===== src/rtl/sync_pkg.sv =====
// Shared definitions for the synchronizer family: default depths, filter
// decision encoding and a counter-width helper.
package sync_pkg;

  localparam int unsigned SYNC_STAGES_DEFAULT = 2;
  localparam int unsigned SYNC_FILTER_DEFAULT = 4;

  typedef enum logic [1:0] {
    FILT_HOLD   = 2'd0,
    FILT_ACCEPT = 2'd1,
    FILT_COUNT  = 2'd2
  } filt_act_e;

  function automatic int unsigned clog2_min1(input int unsigned n);
    return ($clog2(n) < 1) ? 1 : $clog2(n);
  endfunction

endpackage


===== src/rtl/sync_filter_chan.sv =====
// One channel: STAGES-deep synchronizer, persistence filter on the synced
// level, and registered rise/fall strobes.
module sync_filter_chan
  import sync_pkg::*;
#(
  parameter int unsigned STAGES        = SYNC_STAGES_DEFAULT,
  parameter int unsigned FILTER_CYCLES = SYNC_FILTER_DEFAULT,
  parameter logic        RST_BIT       = 1'b0
) (
  input  logic clock,
  input  logic reset_n,
  input  logic data_in,
  output logic data_out,
  output logic rise,
  output logic fall,
  output logic update
);

  localparam int unsigned CW = clog2_min1(FILTER_CYCLES);
  localparam logic [CW-1:0] CNT_MAX = CW'(FILTER_CYCLES - 1);

  logic [STAGES-1:0] stage;
  logic [CW-1:0]     cnt;
  logic              s;
  filt_act_e         act;

  always_ff @(posedge clock or negedge reset_n) begin
    if (!reset_n) begin
      stage <= {STAGES{RST_BIT}};
    end else begin
      stage <= {stage[STAGES-2:0], data_in};
    end
  end

  assign s = stage[STAGES-1];

  // Agreement with data_out always wins, so any reversion clears the count.
  always_comb begin
    act = FILT_COUNT;
    if (s == data_out) begin
      act = FILT_HOLD;
    end else if (cnt == CNT_MAX) begin
      act = FILT_ACCEPT;
    end
  end

  assign update = (act == FILT_ACCEPT);

  always_ff @(posedge clock or negedge reset_n) begin
    if (!reset_n) begin
      cnt      <= '0;
      data_out <= RST_BIT;
      rise     <= 1'b0;
      fall     <= 1'b0;
    end else begin
      rise <= update & s;
      fall <= update & ~s;
      unique case (act)
        FILT_HOLD: cnt <= '0;
        FILT_ACCEPT: begin
          data_out <= s;
          cnt      <= '0;
        end
        default: cnt <= cnt + 1'b1;
      endcase
    end
  end

endmodule


===== src/rtl/sync_filter_bank.sv =====
// WIDTH independent synchronize-and-filter channels with a registered
// any-change strobe covering all rise/fall events.
module sync_filter_bank
  import sync_pkg::*;
#(
  parameter int unsigned      WIDTH         = 8,
  parameter int unsigned      STAGES        = SYNC_STAGES_DEFAULT,
  parameter int unsigned      FILTER_CYCLES = SYNC_FILTER_DEFAULT,
  parameter logic [WIDTH-1:0] RESET_VAL     = '0
) (
  input  logic             clock,
  input  logic             reset_n,
  input  logic [WIDTH-1:0] data_in,
  output logic [WIDTH-1:0] data_out,
  output logic [WIDTH-1:0] rise,
  output logic [WIDTH-1:0] fall,
  output logic             any_change
);

  logic [WIDTH-1:0] update;

  for (genvar i = 0; i < WIDTH; i++) begin : g_chan
    sync_filter_chan #(
      .STAGES       (STAGES),
      .FILTER_CYCLES(FILTER_CYCLES),
      .RST_BIT      (RESET_VAL[i])
    ) u_chan (
      .clock   (clock),
      .reset_n (reset_n),
      .data_in (data_in[i]),
      .data_out(data_out[i]),
      .rise    (rise[i]),
      .fall    (fall[i]),
      .update  (update[i])
    );
  end

  // Registered from the pre-flop accept terms so it lines up with rise/fall.
  always_ff @(posedge clock or negedge reset_n) begin
    if (!reset_n) begin
      any_change <= 1'b0;
    end else begin
      any_change <= |update;
    end
  end

endmodule


===== config.mk =====
export PLATFORM = ihp-sg13g2
export DESIGN_NAME = sync_filter_bank
export DESIGN_NICKNAME = d
export VERILOG_FILES = /design/src/rtl/sync_pkg.sv /design/src/rtl/sync_filter_chan.sv /design/src/rtl/sync_filter_bank.sv
export SDC_FILE = /design/constraint.sdc
export NUM_CORES = 1
export LEC_CHECK = 0
export ABC_AREA = 0
export BUFFER_PORTS_ARGS = -buffer_cell sg13g2_buf_2
export CAP_MARGIN = 20
export CORE_ASPECT_RATIO = 2
export CORE_MARGIN = 24
export CORE_UTILIZATION = 25
export CTS_CLUSTER_DIAMETER = 120
export CTS_CLUSTER_SIZE = 8
export DETAILED_ROUTE_END_ITERATION = 8
export PLACE_DENSITY = 0.52
export SETUP_SLACK_MARGIN = 0.02
export SLEW_MARGIN = 5
export SYNTH_ARGS = -nofsm -noshare
export SYNTH_HDL_FRONTEND = slang
export SYNTH_SLANG_ARGS = --single-unit

===== constraint.sdc =====
create_clock -name clock -period 1.6 [get_ports clock]
set_input_delay 0.16 -clock clock [delete_from_list [all_inputs] [get_ports clock]]
set_output_delay 0.16 -clock clock [all_outputs]
set_load 0.1 [all_outputs]

==> results_tabular.tex, run 1 <==
\begin{tabular}{lr}
\hline
Metric & Value \\
\hline
\multicolumn{2}{l}{\textbf{GRT}} \\
\quad Overflow left after global routing & 0 \\
\quad Wire length of the first global-routing pass & 8650 µm \\
\quad Number of antenna violations at the first check in global routing & 0 \\
\quad Vias in the first global route & 1,309 \\
\quad All-layer global routing usage & 0.0279 \\
\quad Largest net degree at the start of global routing & 17 \\
\multicolumn{2}{l}{\textbf{Synthesis}} \\
\quad Synth top area cells & sg13g2\_dfrbpq\_1, sg13g2\_xnor2\_1, sg13g2\_buf\_1 \\
\quad Compound-gate portion of the synthesized area & 0.00701 \\
\quad Combinational family with the most area after synthesis & simple AND/OR/NAND/NOR gates \\
\quad Synth area leader & sg13g2\_dfrbpq\_1 \\
\quad Most used DFF post-synth & sg13g2\_dfrbpq\_1 \\
\quad XOR/XNOR Fraction of Synth Area & 0.0598 \\
\quad Proportion of netlist area held by the largest area contributor & 0.719 \\
\quad Mux contribution to synthesized area & 0 \\
\quad Dominant cell by count in the synthesized netlist & sg13g2\_dfrbpq\_1 \\
\quad Share of synthesized cell area in and, or, nand and nor gates & 0.147 \\
\quad Mean post-synth cell area & 22.1 µm² \\
\quad Synth cell types & 14 \\
\quad Yosys reg bits & 57 \\
\quad Cells after synthesis & 176 \\
\quad Cell area after technology mapping & 3880 µm² \\
\quad Post-Syn Nets & 186 \\
\quad Top post-synthesis cells by count & sg13g2\_dfrbpq\_1, sg13g2\_buf\_1, sg13g2\_nor2\_1 \\
\quad Proportion of synthesized chip area in sequential cells & 0.719 \\
\quad Yosys warnings & 1 \\
\multicolumn{2}{l}{\textbf{STA}} \\
\quad Slew headroom & 0.909 \\
\quad Tightest Pin Transition & 227 ps \\
\quad Final cycle utilization of the critical path & 0.579 \\
\quad Setup\_tns & 0 ps \\
\quad Pins over their fanout limit & 1 \\
\quad Worst hold-check slack & 111 ps \\
\quad Number of failing setup endpoints in the final timing report & 0 \\
\quad F\_max & 1080 MHz \\
\quad Final setup skew & 4.74 ps \\
\quad Setup repair after global routing missed its margin & no \\
\quad Pins over their slew limit & 0 \\
\quad Final min period & 926 ps \\
\quad Final hold vios & 0 \\
\multicolumn{2}{l}{\textbf{Setup path}} \\
\quad Worst-path fanout max & 4 \\
\quad Startpoint types & register \\
\quad WS Path Type & register to primary output \\
\quad Crit path max-delay family & buffers and inverters \\
\quad Register-to-Register Setup Slack & 760 ps \\
\quad Worst EP arrival & 770 ps \\
\quad Worst setup path startpoint & g\_chan[6].u\_chan.data\_out \\
\quad Levels on crit path & 1 \\
\quad Reg-to-reg startpoint & g\_chan[5].u\_chan.data\_out \\
\quad Worst reg2reg path depth & 4 \\
\quad Bufs and invs on worst path & 1 \\
\quad Largest stage delay on the critical path & 250 ps \\
\quad CP cell instances & buf\_2 \\
\quad Endpoint of the lowest-slack register-to-register path & any\_change \\
\quad Crit. End Element & primary output \\
\quad Termination of the worst setup path & data\_out[6] \\
\quad CP Data Required Time & 1440 ps \\
\quad Slowest library cell on the worst path & sg13g2\_buf\_2 \\
\multicolumn{2}{l}{\textbf{Status}} \\
\quad Run status & finished, violations left \\
\quad Violated checks & max-fanout violations \\
\multicolumn{2}{l}{\textbf{Routing}} \\
\quad Number of nets still failing antenna checks after routing & 0 \\
\quad Detailed-route via count & 1,172 \\
\quad Wire length reported by the detailed router & 5460 µm \\
\quad Post-detailed-route wirelength per cell & 24.2 µm \\
\quad Detailed Route Iter0 Violations & 39 \\
\quad Number of vias per cell after detailed routing & 5.19 \\
\quad DRT Pass-1 Iters & 3 \\
\quad Residual DRC count & 0 \\
\multicolumn{2}{l}{\textbf{Power and ir drop}} \\
\quad Total power per unit cell area & 1090 nW/µm² \\
\quad Proportion of power drawn by the clock network & 0.371 \\
\quad Combinational share of power & 0.170 \\
\quad Share of power burned in registers & 0.459 \\
\quad Maximum VDD drop & 4630 µV \\
\quad Net switching power & 1.35 mW \\
\quad Leakage power summed over all cells & 656 nW \\
\quad Internal power & 4.12 mW \\
\quad Switching power share of the total & 0.247 \\
\multicolumn{2}{l}{\textbf{CTS}} \\
\quad Clock tree from TritonCTS & done \\
\quad Max clock buf depth & 2 \\
\quad CTS H-tree lvls & 4 \\
\quad Number of buffers inserted during clock tree synthesis & 17 \\
\quad Cell at the root of the clock tree & sg13g2\_buf\_8 \\
\quad Worst-Skew Late Latency & 290 ps \\
\quad Setup Buffers After CTS & 0 \\
\quad PostCTS Resize Cnt & 0 \\
\quad Clock Pin Slew Worst Setup and Hold Paths & 30 ps \\
\quad CTS sink cnt & 57 \\
\multicolumn{2}{l}{\textbf{Final layout}} \\
\quad Area Growth Syn to Fin & 28.7\% \\
\quad Share of cells above drive strength 1 & 0.283 \\
\quad N\_diodes & 0 \\
\quad Final net count & 231 \\
\multicolumn{2}{l}{\textbf{Die}} \\
\quad Starting density of the core & 0.260 \\
\quad Horizontal die dimension & 136 µm \\
\quad Overall die height & 224 µm \\
\quad Number of I/O pins & 35 \\
\quad Die area & 30,500 µm² \\
\quad Total core area & 14,900 µm² \\
\quad Floorplan row count & 45 \\
\quad Tapcell count & 0 \\
\multicolumn{2}{l}{\textbf{Hold path}} \\
\quad Class of the worst hold path & primary input to asynchronous set/reset pin \\
\multicolumn{2}{l}{\textbf{Placed design}} \\
\quad HPWL reported at the end of detailed placement & 4230 µm \\
\quad Global placement routability congestion & 0.465 \\
\quad Count of input and output buffers & 34 \\
\multicolumn{2}{l}{\textbf{Job}} \\
\quad Max-cap check violation count & 0 \\
\hline
\end{tabular}
==> through the flow <==
stage | setup slack, ps | cells | power [mW] | area, µm² | util
global placement | 732 | 194 | 3.45 | 4080 | 0.273
CTS | 648 | 226 | 5.53 | 5000 | 0.334
floorplan | 872 | 176 | 3.28 | 3880 | -
detailed placement | 720 | 194 | 3.47 | 4080 | 0.273
global route | 616 | 226 | 5.67 | 5000 | 0.334
finish | 674 | 226 | 5.47 | 5000 | 0.334
==> registers in the layout (all words and copies together) (netlist names) <==
| register | cells |
|---|---|
| g_chan.u_chan.cnt | 16 |
| g_chan.u_chan.stage | 16 |
| g_chan.u_chan.data_out | 8 |
| g_chan.u_chan.fall | 8 |
| g_chan.u_chan.rise | 8 |
| any_change | 1 |
==> cell families (layout without fill, tap and decap cells) <==
logic type,after synthesis,count (layout)
and+or+nand+nor,60,60
DFF,57,57
buffers and inverters,40,90
xor gates and xnor gates,16,16
AOI/OAI and AO/OA,3,3
==> power by group through the flow <==
stage / clock network, mW / logic (mW) / registers, mW
final: 2.03 / 0.931 / 2.51
after detailed placement: 0 / 0.938 / 2.53
after global routing: 2.13 / 1.00 / 2.54
after floorplan: 0 / 0.761 / 2.52
after global placement: 0 / 0.929 / 2.52
after CTS: 2.06 / 0.952 / 2.52
==> worst min-delay path by stage <==
stage	end	slack, ps	cells after the start
floorplan	g_chan[0].u_chan.stage[1]	180	0
global placement	g_chan[2].u_chan.stage[1]	180	0
detailed placement	g_chan[2].u_chan.stage[1]	180	0
CTS	g_chan[4].u_chan.cnt[0]	110	1
global route	g_chan[4].u_chan.cnt[0]	100	1
finish	g_chan[4].u_chan.cnt[0]	110	1
==> cells in the final DEF (no fill, tap or decap), drive strengths merged <==
cell and count:
nand4 1, o21ai 3, or2 6, inv 23
nor3 16, nand2 11, dfrbpq 57, buf 59
xnor2 16, nor2 23, dlygate4sd3 8, nor4 3
==> repair_timing <==
item                       CTS  global route
hold buffers                 8             0
hold endpoints to repair     8             0
setup endpoints to repair    0             0
==> cell type report <==
type / count / area (µm²)
clock inverters: 7 / 38.1
inverters: 16 / 87.1
flip-flops and latches: 57 / 2790
multi-input cells: 79 / 829
repair buffers: 50 / 501
fillers: 971 / 9940
clock buffers: 17 / 749
==> per-layer routing <==
| metal | share of wire | up-vias | wire, µm | track usage |
|---|---|---|---|---|
| Metal1 | - | 675 | - | - |
| Metal2 | 0.57 | 495 | 3130 | 0.0733 |
| Metal3 | 0.43 | 2 | 2330 | 0.0411 |
| Metal4 | 0.0015 | 0 | 8 | 0 |
| Metal5 | 0 | - | 0 | 0 |
No activity file was read; power rests on OpenSTA's default activity.
==> run 2: changes to the inputs <==
- clock period: 1.6 -> 0.9 ns (I/O delays scaled with it)
==> run 2 against run 1 <==
  * The run still ends with max-fanout violations unresolved
  * Critical endpoint is now data_out[7]
  * Sequential share of layout area is 1.5 points lower
  * Routed wire length rose by 4.7%
  * Largest cell class unchanged
  * Via count grew 1.6%
  * Global-route usage rose by 0.13 points
  * Non-clock buffer count rose by 6
  * Die area unchanged
  * Worst setup slack got worse by 590 ps
==> results_tabular.tex, run 2 (synthesis gave the netlist of run 1 again) <==
\begin{tabular}{lr}
\hline
Metric & Value \\
\hline
\multicolumn{2}{l}{\textbf{CTS}} \\
\quad Max clock buf depth & 2 \\
\quad CTS H-tree lvls & 4 \\
\quad Cell at the root of the clock tree & sg13g2\_buf\_8 \\
\quad Clock tree from TritonCTS & done \\
\quad Number of buffers inserted during clock tree synthesis & 17 \\
\quad Worst-Skew Late Latency & 290 ps \\
\quad Clock Pin Slew Worst Setup and Hold Paths & 30 ps \\
\quad CTS sink cnt & 57 \\
\multicolumn{2}{l}{\textbf{Setup path}} \\
\quad Crit. End Element & primary output \\
\quad Worst-path fanout max & 4 \\
\quad WS Path Type & register to primary output \\
\quad Startpoint types & register \\
\quad CP Data Required Time & 810 ps \\
\quad Worst EP arrival & 730 ps \\
\multicolumn{2}{l}{\textbf{Status}} \\
\quad Violated checks & max-fanout violations \\
\quad Run status & finished, violations left \\
\multicolumn{2}{l}{\textbf{Placed design}} \\
\quad Global placement routability congestion & 0.472 \\
\quad HPWL reported at the end of detailed placement & 4400 µm \\
\quad Worst slack, placed & 30.9 ps \\
\quad Count of input and output buffers & 34 \\
\quad Placed cell areas & 4120 µm² \\
\multicolumn{2}{l}{\textbf{STA}} \\
\quad Final cycle utilization of the critical path & 0.909 \\
\quad Slew headroom & 0.913 \\
\quad F\_max & 1220 MHz \\
\quad Final min period & 818 ps \\
\quad Setup\_tns & 0 ps \\
\quad Tightest Pin Transition & 219 ps \\
\quad Number of failing setup endpoints in the final timing report & 0 \\
\quad Final setup skew & 3.36 ps \\
\quad Pins over their slew limit & 0 \\
\quad Pins over their fanout limit & 1 \\
\quad Post-route setup slack & 81.7 ps \\
\quad Setup repair after global routing missed its margin & yes \\
\quad Final hold vios & 0 \\
\multicolumn{2}{l}{\textbf{Final layout}} \\
\quad Biggest regs & g\_chan.u\_chan.cnt (16), g\_chan.u\_chan.stage (16) \\
\quad Share of cells above drive strength 1 & 0.297 \\
\quad Most frequent cells in the layout & sg13g2\_dfrbpq\_1, sg13g2\_buf\_2, sg13g2\_nor2\_1, sg13g2\_inv\_1 \\
\quad Final net count & 237 \\
\quad Post-layout instance area & 5130 µm² \\
\quad N\_diodes & 0 \\
\quad Most common cell after layout, fill and taps aside & sg13g2\_dfrbpq\_1 \\
\quad Area Growth Syn to Fin & 32.2\% \\
\multicolumn{2}{l}{\textbf{Routing}} \\
\quad Metal3 WL post-DR & 2370 µm \\
\quad Residual DRC count & 0 \\
\quad Total Metal4 wirelength after detailed routing & 13 µm \\
\quad Detailed-route via count & 1,191 \\
\quad Wire length reported by the detailed router & 5720 µm \\
\quad Number of vias per cell after detailed routing & 5.13 \\
\quad Detailed Route Iter0 Violations & 39 \\
\quad Number of nets still failing antenna checks after routing & 0 \\
\quad DRT Pass-1 Iters & 3 \\
\quad Metal2 wire length & 3330 µm \\
\quad Post-detailed-route wirelength per cell & 24.6 µm \\
\multicolumn{2}{l}{\textbf{Power and ir drop}} \\
\quad Total power per unit cell area & 1930 nW/µm² \\
\quad Leakage power summed over all cells & 653 nW \\
\quad Final total power & 9.92 mW \\
\quad Maximum VDD drop & 12,500 µV \\
\multicolumn{2}{l}{\textbf{Die}} \\
\quad Tapcell count & 0 \\
\quad Starting density of the core & 0.260 \\
\quad Number of I/O pins & 35 \\
\quad Die area & 30,500 µm² \\
\quad Horizontal die dimension & 136 µm \\
\quad Floorplan row count & 45 \\
\quad Overall die height & 224 µm \\
\quad Total core area & 14,900 µm² \\
\multicolumn{2}{l}{\textbf{GRT}} \\
\quad All-layer global routing usage & 0.0291 \\
\quad Vias in the first global route & 1,312 \\
\quad Largest net degree at the start of global routing & 17 \\
\quad Overflow left after global routing & 0 \\
\quad Number of antenna violations at the first check in global routing & 0 \\
\quad Wire length of the first global-routing pass & 8960 µm \\
\multicolumn{2}{l}{\textbf{Job}} \\
\quad Max-cap check violation count & 0 \\
\multicolumn{2}{l}{\textbf{Hold path}} \\
\quad Class of the worst hold path & primary input to asynchronous set/reset pin \\
\hline
\end{tabular}
## run 2: changes by cell type in the layout (fill, tap and decap cells not counted)
cell / before / now
sg13g2_nor3_2: 9 / 10
sg13g2_buf_8: 1 / 4
sg13g2_nor4_1: 2 / 1
sg13g2_nor4_2: 1 / 2
sg13g2_buf_1: 6 / 9
sg13g2_nor3_1: 7 / 6
sg13g2_buf_2: 36 / 31
sg13g2_buf_4: 0 / 5
## run 2: final timing paths
| path | start | end | slack [ps] | depth (start not counted) |
|---|---|---|---|---|
| max in group asynchronous | reset_n | g_chan[0].u_chan.stage[1] | 540 | 3 |
| worst max register to register | g_chan[7].u_chan.stage[1] | any_change | 130 | 4 |
| worst min register to register | g_chan[1].u_chan.stage[0] | g_chan[1].u_chan.stage[1] | 190 | 0 |
| worst max-delay path | g_chan[7].u_chan.data_out | data_out[7] | 80 | 2 |
| min in group clock | g_chan[1].u_chan.stage[0] | g_chan[1].u_chan.stage[1] | 190 | 0 |
| worst min-delay path | reset_n | g_chan[6].u_chan.stage[0] | 130 | 2 |
## run 2: cell type report
| cell class | instances | area [µm²] |
|---|---|---|
| fill | 953 | 9810 |
| multi-input combinational | 79 | 847 |
| timing repair buffer | 56 | 621 |
| clock inverter | 7 | 38.1 |
| inverter | 16 | 87.1 |
| sequential | 57 | 2790 |
| clock buffer | 17 | 749 |
## run 2: stage by stage
step | instances | utilization | hold slack, ps
global route | 232 | 0.344 | 126
global placement | 199 | 0.276 | 181
CTS | 231 | 0.339 | 124
finish | 232 | 0.344 | 126
floorplan | 176 | - | 122
detailed placement | 199 | 0.276 | 181
## run 2: timing repair
item	in CTS	in global routing
hold buffers	8	0
setup buffers	0	1
endpoints found under the hold margin	8	0
setup endpoints to repair	4	10
gates resized for setup	4	9
pin swaps	0	1
## run 2: critical path: stages, from the launching register on
cell and delay, ps:
sg13g2_dfrbpq_1 180, sg13g2_buf_1 120, sg13g2_buf_8 130
## run 2: per-layer routing
metal | share of wire | vias to the layer above | global-route usage
Metal5 | 0 | - | 0
Metal4 | 0.0023 | 0 | 0
Metal3 | 0.42 | 4 | 0.0436
Metal2 | 0.58 | 499 | 0.0759
Metal1 | - | 688 | -
## run 2: where the power goes
part / total (mW) / internal (mW) / switching (mW)
combinational: 1.86 / 0.622 / 1.24
sequential: 4.45 / 4.18 / 0.274
clock: 3.61 / 2.67 / 0.935
total: 9.92 / 7.47 / 2.45
==> run 3: changes to the inputs <==
- ABC_AREA: 0 -> default
- CORE_UTILIZATION: 25 -> 30
- PLACE_DENSITY: 0.52 -> 0.59
==> run 3 against run 2 <==
  * The run still ends with max-fanout violations unresolved
  * Clock-buffer cell count stayed put
  * Global-route usage grew 0.34 points
  * Largest power group unchanged
  * Die area is 12% lower
  * Largest cell class unchanged
  * Total power hardly changed
  * Worst setup slack better by 3.7 ps
==> results_tabular.tex, run 3 (synthesis gave the netlist of run 1 again) <==
\begin{tabular}{lr}
\hline
Metric & Value \\
\hline
\multicolumn{2}{l}{\textbf{Power and ir drop}} \\
\quad Maximum VDD drop & 12,900 µV \\
\quad Total power per unit cell area & 1930 nW/µm² \\
\quad Leakage power summed over all cells & 499 nW \\
\multicolumn{2}{l}{\textbf{Setup path}} \\
\quad CP Data Required Time & 810 ps \\
\quad CP cell instances & buf\_1 > buf\_8 \\
\quad Crit path max-delay family & buffers and inverters \\
\quad Largest stage delay on the critical path & 180 ps \\
\quad Slowest library cell on the worst path & sg13g2\_dfrbpq\_1 \\
\quad Crit. End Element & primary output \\
\quad Startpoint types & register \\
\quad WS Path Type & register to primary output \\
\quad Worst-path fanout max & 3 \\
\quad Bufs and invs on worst path & 2 \\
\quad Worst EP arrival & 720 ps \\
\multicolumn{2}{l}{\textbf{Die}} \\
\quad Floorplan row count & 41 \\
\quad Number of I/O pins & 35 \\
\quad Horizontal die dimension & 128 µm \\
\quad Starting density of the core & 0.313 \\
\quad Tapcell count & 0 \\
\quad Die area & 26,800 µm² \\
\quad Total core area & 12,400 µm² \\
\quad Overall die height & 209 µm \\
\multicolumn{2}{l}{\textbf{Final layout}} \\
\quad Most frequent cells in the layout & sg13g2\_dfrbpq\_1, sg13g2\_buf\_2, sg13g2\_nor2\_1, sg13g2\_inv\_1 \\
\quad Register area & 2790 µm² \\
\quad Biggest regs & g\_chan.u\_chan.cnt (16), g\_chan.u\_chan.stage (16) \\
\quad Final net count & 237 \\
\quad N\_diodes & 0 \\
\quad Most common cell after layout, fill and taps aside & sg13g2\_dfrbpq\_1 \\
\quad Share of cells above drive strength 1 & 0.293 \\
\quad Combined area of the multi-input logic cells & 829 µm² \\
\quad Number of fill cells & 731 \\
\quad Area Growth Syn to Fin & 32.6\% \\
\multicolumn{2}{l}{\textbf{GRT}} \\
\quad Vias in the first global route & 1,339 \\
\quad Overflow left after global routing & 0 \\
\quad All-layer global routing usage & 0.0326 \\
\quad Number of antenna violations at the first check in global routing & 0 \\
\quad Wire length of the first global-routing pass & 8800 µm \\
\quad Largest net degree at the start of global routing & 17 \\
\multicolumn{2}{l}{\textbf{Status}} \\
\quad Run status & finished, violations left \\
\quad Violated checks & max-fanout violations \\
\multicolumn{2}{l}{\textbf{Routing}} \\
\quad Post-detailed-route wirelength per cell & 23.9 µm \\
\quad Number of nets still failing antenna checks after routing & 0 \\
\quad Detailed Route Iter0 Violations & 66 \\
\quad Wire length reported by the detailed router & 5550 µm \\
\quad Residual DRC count & 0 \\
\quad Number of vias per cell after detailed routing & 5.25 \\
\quad Detailed-route via count & 1,218 \\
\quad DRT Pass-1 Iters & 3 \\
\multicolumn{2}{l}{\textbf{STA}} \\
\quad Pins over their fanout limit & 1 \\
\quad Final cycle utilization of the critical path & 0.905 \\
\quad F\_max & 1230 MHz \\
\quad Final setup skew & 4.74 ps \\
\quad Setup repair after global routing missed its margin & yes \\
\quad Number of failing setup endpoints in the final timing report & 0 \\
\quad Final hold vios & 0 \\
\quad Slew headroom & 0.909 \\
\quad Tightest Pin Transition & 229 ps \\
\quad Worst hold-check slack & 48.5 ps \\
\quad Pins over their slew limit & 0 \\
\quad Setup\_tns & 0 ps \\
\quad Final min period & 815 ps \\
\multicolumn{2}{l}{\textbf{CTS}} \\
\quad CTS sink cnt & 57 \\
\quad Clock Pin Slew Worst Setup and Hold Paths & 30 ps \\
\quad Clock tree from TritonCTS & done \\
\quad Worst-Skew Late Latency & 290 ps \\
\quad Cell at the root of the clock tree & sg13g2\_buf\_8 \\
\quad Max clock buf depth & 2 \\
\quad CTS H-tree lvls & 4 \\
\quad Number of buffers inserted during clock tree synthesis & 17 \\
\multicolumn{2}{l}{\textbf{Hold path}} \\
\quad Class of the worst hold path & primary input to asynchronous set/reset pin \\
\multicolumn{2}{l}{\textbf{Placed design}} \\
\quad Count of input and output buffers & 34 \\
\quad Global placement routability congestion & 0.489 \\
\quad HPWL reported at the end of detailed placement & 4210 µm \\
\multicolumn{2}{l}{\textbf{Job}} \\
\quad Max-cap check violation count & 0 \\
\hline
\end{tabular}
==> run 3: changes by cell type in the layout (fill, tap and decap cells not counted) <==
cell           before  now
sg13g2_nor3_2      10    9
sg13g2_nor3_1       6    7
sg13g2_nor4_1       1    2
sg13g2_buf_1        9    8
sg13g2_buf_8        4    5
sg13g2_nor4_2       2    1
sg13g2_buf_4        5    8
sg13g2_buf_2       31   28
==> run 3: cell type report <==
| cell class | instances | area share |
|---|---|---|
| Sequential cell | 57 | 0.542 |
| Multi-Input combinational cell | 79 | 0.161 |
| Clock buffer | 17 | 0.146 |
| Timing Repair Buffer | 56 | 0.127 |
| Inverter | 16 | 0.0169 |
| Clock inverter | 7 | 0.00740 |
==> run 3: path summary, 6_finish.rpt <==
kind / start / to / slack [ps] / cells after the start
max: g_chan[3].u_chan.data_out / data_out[3] / 90 / 2
min: reset_n / g_chan[2].u_chan.stage[0] / 50 / 1
max reg2reg: g_chan[5].u_chan.data_out / any_change / 100 / 4
min reg2reg: g_chan[1].u_chan.stage[0] / g_chan[1].u_chan.stage[1] / 190 / 0
max in group asynchronous: reset_n / g_chan[1].u_chan.fall / 560 / 2
min in group clock: g_chan[1].u_chan.stage[0] / g_chan[1].u_chan.stage[1] / 190 / 0
==> run 3: where the power goes <==
group / switching, mW / total (mW) / internal (mW)
Sequential: 0.265 / 4.44 / 4.18
Combinational: 1.24 / 1.86 / 0.617
Clock: 0.954 / 3.63 / 2.68
Total: 2.46 / 9.93 / 7.47
==> run 3: timing repair <==
action,4_1_cts,5_1_grt
hold buffers,8,0
setup endpoints to repair,4,7
pin swaps,0,1
endpoints found under the hold margin,8,0
setup buffers,0,2
gates resized for setup,4,6
==> run 3: per-stage QoR <==
stage | util | cells | worst slack, ps | area [µm²] | power, mW
after floorplan | - | 176 | 172 | 3880 | 5.83
after global placement | 0.334 | 198 | 126 | 4150 | 6.16
after detailed placement | 0.334 | 198 | 94.5 | 4150 | 6.20
after CTS | 0.410 | 230 | 15.4 | 5090 | 9.93
after global routing | 0.414 | 232 | 7.31 | 5150 | 10.3
final | 0.414 | 232 | 85.4 | 5150 | 9.93
==> run 3: layer usage <==
layer,vias up,track usage,wire (µm)
Metal1,688,-,-
Metal2,528,0.0829,3170
Metal4,0,0,2
Metal5,-,0,0
Metal3,2,0.0503,2370
